<file path="config.mk">
export PLATFORM = ihp-sg13g2
export DESIGN_NAME = play_scheduler
export DESIGN_NICKNAME = d
export VERILOG_FILES = /design/src/rtl/play_scheduler_pkg.sv /design/src/rtl/key_debounce.sv /design/src/rtl/play_scheduler.sv
export SDC_FILE = /design/constraint.sdc
export NUM_CORES = 1
export LEC_CHECK = 0
export BUFFER_PORTS_ARGS = -buffer_cell sg13g2_buf_2
export CAP_MARGIN = 25
export CORE_AREA = 18 18 133 165
export DETAILED_ROUTE_END_ITERATION = 7
export DIE_AREA = 0 0 151 183
export PLACE_DENSITY = 0.89
export REMOVE_ABC_BUFFERS = 1
export SETUP_SLACK_MARGIN = 0.3
export SLEW_MARGIN = 10
export SYNTH_ARGS = -nofsm -noshare
export SYNTH_HDL_FRONTEND = slang
export SYNTH_SLANG_ARGS = --single-unit
</file>
<file path="constraint.sdc">
create_clock -name clk -period 2 [get_ports clk]
set_input_delay 0.1 -clock clk [delete_from_list [all_inputs] [get_ports clk]]
set_output_delay 0.1 -clock clk [all_outputs]
set_load 0.02 [all_outputs]
</file>
<file path="src/rtl/play_scheduler_pkg.sv">
// Shared encodings for the play scheduler: FSM states and source indices.
// Latency: n/a (types and constants only).
// Backpressure: n/a.
package play_scheduler_pkg;

    typedef enum logic [1:0] {
        ST_IDLE = 2'd0,
        ST_GAP  = 2'd1,
        ST_PLAY = 2'd2
    } state_t;

    // Target register value to source mapping
    localparam logic SRC_SAKURA   = 1'b0;
    localparam logic SRC_BADAPPLE = 1'b1;

endpackage

</file>
<file path="src/rtl/key_debounce.sv">
// Key debounce: 2-FF synchronizer, stability counter, one-cycle press pulse.
// Latency: a clean press first sampled at edge N pulses at edge N+DEBOUNCE_CYCLES+3.
// Backpressure: none; releases and short bounces produce no pulse.
//
// Ports:
//   clk, rst  - system clock, async active-high reset
//   key       - raw asynchronous key level (active high)
//   press     - registered one-cycle pulse on an accepted rising level
module key_debounce #(
    parameter int unsigned DEBOUNCE_CYCLES = 250000
) (
    input  logic clk,
    input  logic rst,
    input  logic key,
    output logic press
);

    localparam int CW = $clog2(DEBOUNCE_CYCLES + 1);
    localparam logic [CW-1:0] CNT_MAX = CW'(DEBOUNCE_CYCLES);

    logic          sync1;
    logic          sync2;
    logic          level;
    logic          level_d;
    logic [CW-1:0] cnt;

    always_ff @(posedge clk or posedge rst) begin
        if (rst) begin
            sync1   <= 1'b0;
            sync2   <= 1'b0;
            level   <= 1'b0;
            level_d <= 1'b0;
            cnt     <= '0;
            press   <= 1'b0;
        end else begin
            sync1   <= key;
            sync2   <= sync1;
            level_d <= level;
            press   <= level & ~level_d;
            // cnt counts edges on which the synchronized key has disagreed with
            // the accepted level; the level flips once the disagreement has
            // persisted through the whole window and still holds.
            if (sync2 == level) begin
                cnt <= '0;
            end else if (cnt == CNT_MAX) begin
                level <= sync2;
                cnt   <= '0;
            end else begin
                cnt <= cnt + 1'b1;
            end
        end
    end

endmodule

</file>
<file path="src/rtl/play_scheduler.sv">
// Sequencer for the two-source VGA/audio mux: keys, blanked gap, auto-advance/loop.
// Latency: all outputs registered; done -> GAP in one edge, GAP -> PLAY in GAP_CYCLES.
// Backpressure: none; key pulses and done pulses are acted on the cycle they arrive.
//
// Ports:
//   clk, rst                    - system clock, async active-high reset
//   btn_play/btn_next/btn_stop  - raw front-panel keys
//   loop_mode                   - 1 replays the current track on end-of-track
//   done1/done2                 - end-of-track pulses from sakura/badapple players
//   EN                          - mux blank/mute (1 = black and silent)
//   sakura/badapple             - source selects, only ever set in PLAY
//   start1/start2               - restart pulse on the first PLAY cycle
//   playing                     - high in PLAY
module play_scheduler
    import play_scheduler_pkg::*;
#(
    parameter int unsigned DEBOUNCE_CYCLES = 250000,
    parameter int unsigned GAP_CYCLES      = 12500000
) (
    input  logic clk,
    input  logic rst,
    input  logic btn_play,
    input  logic btn_next,
    input  logic btn_stop,
    input  logic loop_mode,
    input  logic done1,
    input  logic done2,
    output logic EN,
    output logic sakura,
    output logic badapple,
    output logic start1,
    output logic start2,
    output logic playing
);

    localparam int GW = $clog2(GAP_CYCLES);
    localparam logic [GW-1:0] GAP_LAST = GW'(GAP_CYCLES - 1);

    logic play_p;
    logic next_p;
    logic stop_p;

    state_t        state_q, state_n;
    logic          tgt_q, tgt_n;
    logic [GW-1:0] gcnt_q, gcnt_n;
    logic          done_sel;

    key_debounce #(.DEBOUNCE_CYCLES(DEBOUNCE_CYCLES)) u_play (
        .clk   (clk),
        .rst   (rst),
        .key   (btn_play),
        .press (play_p)
    );

    key_debounce #(.DEBOUNCE_CYCLES(DEBOUNCE_CYCLES)) u_next (
        .clk   (clk),
        .rst   (rst),
        .key   (btn_next),
        .press (next_p)
    );

    key_debounce #(.DEBOUNCE_CYCLES(DEBOUNCE_CYCLES)) u_stop (
        .clk   (clk),
        .rst   (rst),
        .key   (btn_stop),
        .press (stop_p)
    );

    // Only the end-of-track from the source on air counts
    assign done_sel = (tgt_q == SRC_SAKURA) ? done1 : done2;

    // Priority is stop > next > play > done in every state
    always_comb begin
        state_n = state_q;
        tgt_n   = tgt_q;
        gcnt_n  = gcnt_q;
        case (state_q)
            ST_IDLE: begin
                if (stop_p) begin
                    state_n = ST_IDLE;
                end else if (next_p) begin
                    tgt_n = ~tgt_q;
                end else if (play_p) begin
                    state_n = ST_GAP;
                    gcnt_n  = '0;
                end
            end
            ST_GAP: begin
                if (stop_p) begin
                    state_n = ST_IDLE;
                end else if (next_p) begin
                    tgt_n  = ~tgt_q;
                    gcnt_n = '0;
                end else if (gcnt_q == GAP_LAST) begin
                    state_n = ST_PLAY;
                end else begin
                    gcnt_n = gcnt_q + 1'b1;
                end
            end
            ST_PLAY: begin
                if (stop_p) begin
                    state_n = ST_IDLE;
                end else if (next_p) begin
                    tgt_n   = ~tgt_q;
                    state_n = ST_GAP;
                    gcnt_n  = '0;
                end else if (done_sel) begin
                    // play_p is ignored here, so it cannot mask a done
                    state_n = ST_GAP;
                    gcnt_n  = '0;
                    if (!loop_mode) begin
                        tgt_n = ~tgt_q;
                    end
                end
            end
            default: begin
                state_n = ST_IDLE;
            end
        endcase
    end

    // Outputs are decoded from the next state so they switch on the same
    // edge as the state register with no input-to-output path.
    always_ff @(posedge clk or posedge rst) begin
        if (rst) begin
            state_q  <= ST_IDLE;
            tgt_q    <= SRC_SAKURA;
            gcnt_q   <= '0;
            EN       <= 1'b1;
            sakura   <= 1'b0;
            badapple <= 1'b0;
            start1   <= 1'b0;
            start2   <= 1'b0;
            playing  <= 1'b0;
        end else begin
            state_q  <= state_n;
            tgt_q    <= tgt_n;
            gcnt_q   <= gcnt_n;
            EN       <= (state_n != ST_PLAY);
            sakura   <= (state_n == ST_PLAY) && (tgt_n == SRC_SAKURA);
            badapple <= (state_n == ST_PLAY) && (tgt_n == SRC_BADAPPLE);
            start1   <= (state_n == ST_PLAY) && (state_q != ST_PLAY) && (tgt_n == SRC_SAKURA);
            start2   <= (state_n == ST_PLAY) && (state_q != ST_PLAY) && (tgt_n == SRC_BADAPPLE);
            playing  <= (state_n == ST_PLAY);
        end
    end

endmodule
</file>
==> results of run 1 <==
## cell families (layout without fill, tap and decap cells)
group / Yosys count / count (layout)
buffers and inverters: 49 / 96
and+or+nand+nor: 238 / 238
xor gates and xnor gates: 57 / 57
AOI/OAI and AO/OA: 37 / 37
DFF: 101 / 101
muxes: 10 / 10
## cell type report
cell class	instances	share of cell area, %
inverter	27	1.56
timing repair buffer	41	3.63
clock inverter	11	0.612
clock buffer	17	7.66
multi-input combinational	342	36.0
sequential	101	50.6
## worst min-delay path by stage
stage / from / endpoint / cells after the start
floorplan: btn_next / u_next.sync1$_DFF_PP0_ / 0
global placement: u_next.sync1$_DFF_PP0_ / u_next.sync2$_DFF_PP0_ / 0
detailed placement: u_stop.sync1$_DFF_PP0_ / u_stop.sync2$_DFF_PP0_ / 0
CTS: rst / u_play.cnt[11]$_DFF_PP0_ / 2
global route: rst / u_play.cnt[12]$_DFF_PP0_ / 2
finish: rst / u_play.cnt[12]$_DFF_PP0_ / 2
## sequential cells by signal (all words and copies together) (netlist names), 18 cells and up
name	flops
u_play.cnt	18
u_stop.cnt	18
gcnt_q	24
u_next.cnt	18
## placed cells by master (no fill, tap or decap), drive strengths merged, types with 4 or more instances in the layout
cell type and n:
xnor2 30, buf 55, or4 9, nor2b 13
nand3 27, nor2 77, nand2 31, xor2 27
nand2b 8, a21oi 16, and2 17, nand4 20
nor3 8, inv 38, dfrbpq 101, nor4 13
mux2 10, and4 4, o21ai 17
## metrics by stage
stage,instances,worst slack (ns),hold slack (ns),util [%],power [mW]
floorplan,470,-0.0463,0.132,-,2.89
global placement,507,0.523,0.184,54.1,2.92
detailed placement,507,0.457,0.184,54.1,2.92
CTS,538,0.436,0.126,59.3,4.72
global route,539,0.309,0.140,59.4,4.81
finish,539,0.427,0.126,59.4,4.69
## worst max-delay path, delay by kind of cell, from the launching register on
family          cells  cell delay, ns
compound gates      2            0.24
buf+inv             2            0.30
flops               1            0.23
simple gates        4            0.68
## power by group through the flow
| stage | Clock [mW] | Sequential [mW] | Combinational (mW) |
|---|---|---|---|
| after floorplan | 0 | 2.83 | 0.0661 |
| after global placement | 0 | 2.82 | 0.0947 |
| after detailed placement | 0 | 2.82 | 0.0999 |
| after CTS | 1.81 | 2.80 | 0.105 |
| after global routing | 1.89 | 2.80 | 0.116 |
| final | 1.79 | 2.80 | 0.104 |
## timing repair
item / 4_1_cts / 5_1_grt
setup buffers: 0 / 1
hold buffers: 3 / 0
gates resized for setup: 0 / 0
endpoints found under the hold margin: 3 / 0
setup endpoints to repair: 0 / 1
## layer usage
metal / vias to the layer above / global-route usage [%]
Metal5: - / 0
Metal1: 1817 / -
Metal2: 1558 / 17.3
Metal3: 94 / 8.85
Metal4: 3 / 0.0806
==> run metrics, run 1 <==
status complete, but fails checks; violations in the final reports fanout limit; library cells used by synthesis 34; core footprint 16500 sq um; register area 4950 sq um; DRC viols 0; Initial Utilization 53.9%; simple-gate share of the synthesized area 24.3%; compound-gate portion of the synthesized area 3.94%; Cells after Synth 492; overall via count from detail_route 3472; setup TNS 0 ns; DP Area 8920 sq um; fmax 636 MHz; RSZ-0062 raised after global routing false; Metal3 routed WL 4690 um; Net Sw Power 0.669 mW; footprint of the multi-input gates 3520 sq um; area delta synth->final 10.1%; CTS Buf Count 17; max-cap viol count 0; mux contribution to synthesized area 2.04%; Most common cell on crit path or4_1; worst-case reg-to-reg path depth 8; nets 538; synth cell count leaders dfrbpq_1, nor2_1, nand2_1, xnor2_1; number of global-route vias before repair 3520; Synth Warn # 1; Crit Path Max Fanout 8; setup violators final 0; share of the synthesized area in the top cell type 55.7%; Setup crit end gcnt_q[10]$_DFFE_PP0P_; R2R Path End gcnt_q[10]$_DFFE_PP0P_; post-layout minimum cycle time 1.57 ns; fillers 791; max-fanout violation count 1; Hold Path Class input pin to asynchronous set/reset pin; Final GP Congestion 0.457; P_leak 483 nW; CTS tree done; TritonRoute pass-1 iters 4; drt wl/cell 23.0 um; CP arrival 1.74 ns; Top Ports 14; worst vdd ir 7.70 mV; grt total ovfl 0; Setup CP Type register to register; largest net degree at the start of global routing 17; worst skew pair latency 0.29 ns; max incr delay on CP 0.23 ns; wire length on Metal2 7180 um; Req. time, crit path 2.17 ns; clk_skew 0.00942 ns; area leader, netlist dfrbpq_1; post-synthesis cell area 8890 sq um; Post-synth top flop dfrbpq_1; Fin. Hold Viols 0; register area share after synthesis 55.7%; iteration-0 DRC count of the detailed router 166; Pins Over Slew Limit 0; PwrDens 479 nW/um^2; antenna violations before repair 0; final HPWL from detailed placement 8980 um; ranking of synthesized cells by area dfrbpq_1, nor2_1, xnor2_1, xor2_1, nand3_1; # diodes 0; count leader, synth dfrbpq_1; Tcrit/Tclk final 78.6%; clk slew on worst S/H paths 0.03 ns; Buffers on Ports 13; Slew @ Worst Pin 0.293 ns; Final Cell Area 9790 sq um; first-pass GRT wire length 20800 um; Net Sw Frac 14.3%; Total Wirelength 12400 um; chip width 151 um; synthesized area per cell 18.1 sq um; vias per cell 6.44; combinational fraction of design power 2.2%; # Taps 0; Worst setup SP type register; Row Count 38; number of synthesized register bits 101; share of power burned in registers 59.7%; slowest cell on the critical path dfrbpq_1; Max Buffers Root-to-Sink 2; H-tree depth 4; Clock power frac 38.1%; largest family of logic cells by synthesized area simple AND/OR/NAND/NOR gates; Die Ht 183 um; highest routed layer Metal5; Metal4 routed WL 506 um; Reg2Reg Launch Point gcnt_q[11]$_DFFE_PP0P_; crit end category register; Critical Path, Cell by Cell nand3_1 -> or4_1 -> or4_1 -> a21oi_2 -> buf_1 -> inv_4 -> nand4_1 -> a21oi_1; XOR/XNOR share of the synthesized area 9.31%; gr usage total 6.36%; clock sink total 101; share of cells above drive strength 1 7.61%; Pint 4.02 mW; CP startpoint gcnt_q[11]$_DFFE_PP0P_; setup slack, reg-to-reg 0.43 ns; Rel. slew slack 88.3%; die area 27600 sq um; root buf cell buf_8; Post-DRT Antenna Nets 0
(Power assumes the default switching activity.)
==> run 2, diff against run 1 <==
--- a/config.mk
+++ b/config.mk
@@ -7,10 +7,10 @@
 export LEC_CHECK = 0
 export BUFFER_PORTS_ARGS = -buffer_cell sg13g2_buf_2
 export CAP_MARGIN = 25
-export CORE_AREA = 18 18 133 165
+export CORE_AREA = 18 18 127 157
 export DETAILED_ROUTE_END_ITERATION = 7
-export DIE_AREA = 0 0 151 183
-export PLACE_DENSITY = 0.89
+export DIE_AREA = 0 0 145 175
+export PLACE_DENSITY = 0.93
 export REMOVE_ABC_BUFFERS = 1
 export SETUP_SLACK_MARGIN = 0.3
 export SLEW_MARGIN = 10
==> constraint.sdc (replaced) <==
create_clock -name clk -period 1.45 [get_ports clk]
set_input_delay 0.0725 -clock clk [delete_from_list [all_inputs] [get_ports clk]]
set_output_delay 0.0725 -clock clk [all_outputs]
set_load 0.02 [all_outputs]
==> run 2 against run 1 <==
Effect of this change: core utilization up 13 points; maximum frequency up 12%; critical endpoint is now gcnt_q[5]$_DFFE_PP0P_; count of clock-buffer cells in the layout unchanged; total power up 20%; register-to-register slack worse by 0.38 ns; worst setup slack worse by 0.38 ns; combinational power up 120%; sequential share of layout area down 3.7 points; final cell count up 23%; first-iteration DRC count up 140%; the flow still finishes with violations (fanout limit); routed wire length up 50%; hold slack worse by 0.092 ns.
==> run metrics, run 2 (same netlist as run 1, synthesis figures left out) <==
status complete, but fails checks; violations in the final reports fanout limit; largest net degree at the start of global routing 17 (unchanged); iteration-0 DRC count of the detailed router 406 (+140%); Setup CP Type register to register; TritonRoute pass-1 iters 5 (+1); final HPWL from detailed placement 9370 um (+4.4%); DP Worst Slack 0.0200 ns (-0.437 ns); Reg2Reg Launch Point gcnt_q[22]$_DFFE_PP0P_; Clock power frac 27.7% (-10 points); combinational fraction of design power 4.1% (+1.9 points); nets 661 (+23%); Net Sw Power 0.870 mW (+30%); Net Sw Frac 15.4% (+1.2 points); Fin. Hold Viols 0 (unchanged); share of power burned in registers 68.2% (+8.5 points); Crit Path Max Fanout 5 (-3); root buf cell buf_4; RSZ-0062 raised after global routing true; Initial Utilization 60.2% (+6.3 points); Top Ports 14 (unchanged); Rel. slew slack 87.7% (-0.61 points); fmax 713 MHz (+12%); Tot Pwr 5.64 mW (+20%); Pins Over Slew Limit 0 (unchanged); Critical Path, Cell by Cell nor4_2 -> nand4_1 -> or4_1 -> a21oi_2 -> buf_1 -> o21ai_1 -> a21oi_1; clk slew on worst S/H paths 0.04 ns (about the same); drt wl/cell 28.1 um (+22%); Final GP Congestion 0.481 (+5.1%); clk_skew 0.00425 ns (-0.00517 ns); fillers 562 (-29%); # diodes 0 (unchanged); Tcrit/Tclk final 96.7% (+18 points); Pint 4.77 mW (+19%); setup violators final 0 (unchanged); GR Util Metal4 2.45% (+2.4 points); core footprint 14800 sq um (-10%); Die Ht 175 um (-4.4%); slowest cell on the critical path or4_1; CTS Buf Count 17 (unchanged); first-pass GRT wire length 26100 um (+25%); die area 25400 sq um (-8.2%); Hold Path Class input pin to asynchronous set/reset pin; CP arrival 1.62 ns (-0.12 ns); P_leak 334 nW (-31%); antenna violations before repair 0 (unchanged); grt total ovfl 0 (unchanged); worst vdd ir 4.84 mV (-37%); Total Wirelength 18600 um (+50%); H-tree depth 4 (unchanged); Max Buffers Root-to-Sink 2 (unchanged); routing usage on Metal3 10.4% (+1.5 points); Slew @ Worst Pin 0.309 ns (+0.0153 ns); crit end category register; max incr delay on CP 0.23 ns (about the same); share of cells above drive strength 1 21.3% (+14 points); overall via count from detail_route 4494 (+29%); Worst setup SP type register; post-layout minimum cycle time 1.40 ns (-0.171 ns); chip width 145 um (-4.0%); vias per cell 6.79 (+5.4%); Row Count 36 (-5.3%); max-cap viol count 0 (unchanged); CTS tree done; max FFs per register 24 (unchanged); DRC viols 0 (unchanged); setup TNS 0 ns (unchanged); CP startpoint gcnt_q[22]$_DFFE_PP0P_; max-fanout violation count 1 (unchanged); commonest non-fill, non-tap cell in the layout buf_1; number of global-route vias before repair 4003 (+14%); Buffers on Ports 13 (unchanged); worst skew pair latency 0.34 ns (+0.05 ns); Reg with most FFs gcnt_q; grt peak-use layer Metal2; clock sink total 101 (unchanged); gr usage total 8.99% (+2.6 points); PwrDens 527 nW/um^2 (+10%); Req. time, crit path 1.67 ns (-0.50 ns); GR Util Metal2 25.5% (+8.2 points); Post-DRT Antenna Nets 0 (unchanged); area delta synth->final 20.4%; # Taps 0 (unchanged); commonest non-fill, non-tap cells in the layout buf_1, dfrbpq_1, nor2_1; worst setup margin 0.0481 ns (-0.379 ns)
[run 2: repair_timing]
item | CTS | global route
setup endpoints to repair | 61 | 66
hold buffers | 3 | 0
resized for setup | 66 | 28
pin swaps | 52 | 42
endpoints found under the hold margin | 3 | 0
setup buffers | 63 | 49
cloned | 0 | 0
[run 2: power groups by stage]
| stage | clock, mW | combinational [mW] | sequential, mW |
|---|---|---|---|
| floorplan | 0 | 0.0911 | 3.90 |
| global placement | 0 | 0.141 | 3.89 |
| detailed placement | 0 | 0.151 | 3.89 |
| CTS | 1.54 | 0.181 | 3.86 |
| global route | 1.68 | 0.251 | 3.85 |
| finish | 1.56 | 0.231 | 3.85 |
[run 2: metal layers]
metal	wire length (um)	vias up	share of wire (%)
Metal5	31	-	0.17
Metal4	2800	6	15
Metal3	5980	366	32
Metal2	9760	2055	53
Metal1	-	2067	-
[run 2: through the flow]
step / cells / instance area [sq um] / utilization (%) / hold WS [ns]
6_report: 662 / 10700 / 72.5 / 0.0345
5_1_grt: 662 / 10700 / 72.5 / 0.0254
4_1_cts: 613 / 10200 / 69.2 / 0.0126
3_5_place_dp: 519 / 9020 / 61.1 / 0.164
3_3_place_gp: 519 / 9020 / 61.1 / 0.165
2_1_floorplan: 470 / 8620 / - / 0.105
[run 2: final timing paths]
path                                             to  slack (ns)  depth (start not counted)
max in group asynchronous          sakura$_DFF_PP0_        0.85                          4
max reg2reg                   gcnt_q[5]$_DFFE_PP0P_        0.05                          7
min reg2reg                  u_play.sync2$_DFF_PP0_        0.20                          0
min                        u_play.cnt[13]$_DFF_PP0_        0.03                          2
min in group clk                    tgt_q$_DFF_PP0_        0.10                          4
max                           gcnt_q[5]$_DFFE_PP0P_        0.05                          7
[run 2: cell type report]
class / instances / area, sq um / area share, %
Clock buffer: 17 / 392 / 3.66
Clock inverter: 11 / 59.9 / 0.560
Inverter: 27 / 161 / 1.51
Multi-Input combinational cell: 342 / 3710 / 34.7
Sequential cell: 101 / 5010 / 46.8
Timing Repair Buffer: 164 / 1360 / 12.8
[run 2: critical path, delay by kind of cell, from the launching register on]
family / cells / cell delay (ns)
DFF: 1 / 0.22
and+or+nand+nor: 3 / 0.59
AOI/OAI and AO/OA: 3 / 0.31
buffers and inverters: 1 / 0.14
==> run 3, diff against run 2 <==
--- a/config.mk
+++ b/config.mk
@@ -7,10 +7,10 @@
 export LEC_CHECK = 0
 export BUFFER_PORTS_ARGS = -buffer_cell sg13g2_buf_2
 export CAP_MARGIN = 25
-export CORE_AREA = 18 18 127 157
+export CORE_AREA = 18 18 133 165
 export DETAILED_ROUTE_END_ITERATION = 7
-export DIE_AREA = 0 0 145 175
-export PLACE_DENSITY = 0.93
+export DIE_AREA = 0 0 151 183
+export PLACE_DENSITY = 0.86
 export REMOVE_ABC_BUFFERS = 1
 export SETUP_SLACK_MARGIN = 0.3
 export SLEW_MARGIN = 10
==> run 3 against run 2 <==
Effect of this change: critical path depth did not move; sequential share of layout area fell by 1.3 points; hold slack improved by 0.070 ns; worst setup slack improved by 0.014 ns; via count fell by 4.9%; non-clock buffer count fell by 6; first-iteration DRC count fell by 16%; sequential cell count did not move; die area rose by 8.9%; total power rose by 17%; final cell count fell by 0.91%; the run still ends with fanout limit unresolved.
==> run metrics, run 3 (same netlist as run 1, synthesis figures left out) <==
status complete, but fails checks; violations in the final reports fanout limit; CTS tree done; max-fanout violation count 1 (unchanged); antenna violations before repair 0 (unchanged); Rel. slew slack 88.3% (+0.61 points); worst setup margin 0.0624 ns (+0.0143 ns); drt wl/cell 24.5 um (-13%); post-layout minimum cycle time 1.39 ns (-0.0143 ns); Fin. Hold Viols 0 (unchanged); Die Ht 183 um (+4.6%); Req. time, crit path 1.63 ns (-0.04 ns); vias per cell 6.52 (-4.0%); CP startpoint gcnt_q[7]$_DFFE_PP0P_; Worst setup SP type register; area delta synth->final 24.1%; Crit Path Max Fanout 5 (unchanged); worst vdd ir 6.78 mV (+40%); share of cells above drive strength 1 20.7% (-0.57 points); Max Buffers Root-to-Sink 2 (unchanged); Reg with most FFs gcnt_q; CP bufs+invs 1 (unchanged); overall via count from detail_route 4276 (-4.9%); worst skew pair latency 0.30 ns (-0.04 ns); fmax 721 MHz (+1.0%); commonest non-fill, non-tap cells in the layout buf_1, nor2_1, dfrbpq_1; Tcrit/Tclk final 95.7% (-0.99 points); die area 27600 sq um (+8.9%); Buffers on Ports 13 (unchanged); max FFs per register 24 (unchanged); DP Worst Slack 0.0453 ns (+0.0253 ns); first-pass GRT wire length 24100 um (-7.6%); H-tree depth 4 (unchanged); nets 655 (-0.91%); iteration-0 DRC count of the detailed router 343 (-16%); setup violators final 0 (unchanged); clk slew on worst S/H paths 0.03 ns (about the same); Pins Over Slew Limit 0 (unchanged); max-cap viol count 0 (unchanged); DRC viols 0 (unchanged); CP arrival 1.57 ns (-0.05 ns); largest net degree at the start of global routing 17 (unchanged); number of global-route vias before repair 3889 (-2.8%); grt total ovfl 0 (unchanged); gr usage total 7.56% (-1.4 points); PwrDens 597 nW/um^2 (+13%); Hold Path Class input pin to asynchronous set/reset pin; Final GP Congestion 0.498 (+3.5%); Initial Utilization 53.9% (-6.3 points); CTS Buf Count 17 (unchanged); clk_skew 0.00841 ns (+0.00415 ns); dpl cells 523 (+0.77%); TritonRoute pass-1 iters 5 (unchanged); Row Count 38 (+5.6%); Setup CP Type register to register; Reg2Reg Launch Point gcnt_q[7]$_DFFE_PP0P_; crit end category register; # Taps 0 (unchanged); CP top delay family simple AND/OR/NAND/NOR gates; Top Ports 14 (unchanged); Slew @ Worst Pin 0.293 ns (-0.0153 ns); core footprint 16500 sq um (+12%); root buf cell buf_8; Total Wirelength 16100 um (-13%); max incr delay on CP 0.20 ns (-0.03 ns); # diodes 0 (unchanged); final HPWL from detailed placement 9280 um (-1.0%); Tot Pwr 6.58 mW (+17%); Non-Filler Instances 656 (-0.91%); Critical Path, Cell by Cell buf_1 -> nand4_1 -> or3_1 -> nor3_2 -> a22oi_1 -> nor2b_1 -> mux2_1; RSZ-0062 raised after global routing true; Post-DRT Antenna Nets 0 (unchanged); commonest non-fill, non-tap cell in the layout buf_1; P_leak 433 nW (+30%); clock sink total 101 (unchanged); chip width 151 um (+4.1%); slowest cell on the critical path dfrbpq_2; fillers 675 (+20%)
==> run 3: cell types whose count changed in the layout (fill, tap and decap cells not counted), sizes merged <==
cell / change
buf: -6
==> run 3: area by class of cell <==
type | count | area [sq um] | share of cell area [%]
clock buffers | 17 | 749 | 6.80
flip-flops and latches | 101 | 5020 | 45.5
multi-input cells | 342 | 3690 | 33.4
clock inverters | 11 | 59.9 | 0.543
inverters | 27 | 167 | 1.51
repair buffers | 158 | 1340 | 12.2
==> run 3: power by group <==
group | switching, mW | total [mW] | internal [mW]
Combinational | 0.124 | 0.206 | 0.0822
Sequential | 0.0269 | 3.86 | 3.84
Clock | 0.834 | 2.51 | 1.67
Total | 0.984 | 6.58 | 5.59
==> run 3: metrics by stage <==
stage / setup TNS [ns] / instance area, sq um / util, % / hold slack [ns]
3_5_place_dp: 0 / 9040 / 54.9 / 0.166
4_1_cts: 0 / 10600 / 64.1 / 0.0914
3_3_place_gp: 0 / 9040 / 54.9 / 0.165
5_1_grt: 0 / 11000 / 66.9 / 0.107
2_1_floorplan: -57.44 / 8620 / - / 0.105
6_report: 0 / 11000 / 66.9 / 0.105
==> run 3: per-layer routing <==
layer	vias to the layer above	global-route usage (%)	wire length, um
Metal2	1947	20.6	8840
Metal3	266	9.95	5700
Metal4	2	0.822	1540
Metal5	-	0	9
Metal1	2061	-	-
==> run 3: final timing paths <==
kind / cells after the start / slack (ns) / endpoint
worst min register to register: 0 / 0.19 / u_play.sync2$_DFF_PP0_
worst min-delay path: 2 / 0.10 / u_next.cnt[14]$_DFF_PP0_
max in group asynchronous: 4 / 0.84 / sakura$_DFF_PP0_
min in group clk: 4 / 0.15 / tgt_q$_DFF_PP0_
worst max register to register: 7 / 0.06 / gcnt_q[18]$_DFFE_PP0P_
worst max-delay path: 7 / 0.06 / gcnt_q[18]$_DFFE_PP0P_
==> run 3: worst register-to-register path, stage by stage (launching register included) <==
cell      delay [ns]
dfrbpq_2        0.20
buf_1           0.08
nand4_1         0.15
or3_1           0.20
nor3_2          0.10
a22oi_1         0.19
nor2b_1         0.16
mux2_1          0.19
==> run 3: repair_timing <==
item | CTS | global route
pin swaps | 45 | 47
setup buffers | 59 | 43
gates resized for setup | 67 | 38
hold buffers | 3 | 0
hold endpoints to repair | 3 | 0
setup endpoints to repair | 58 | 64
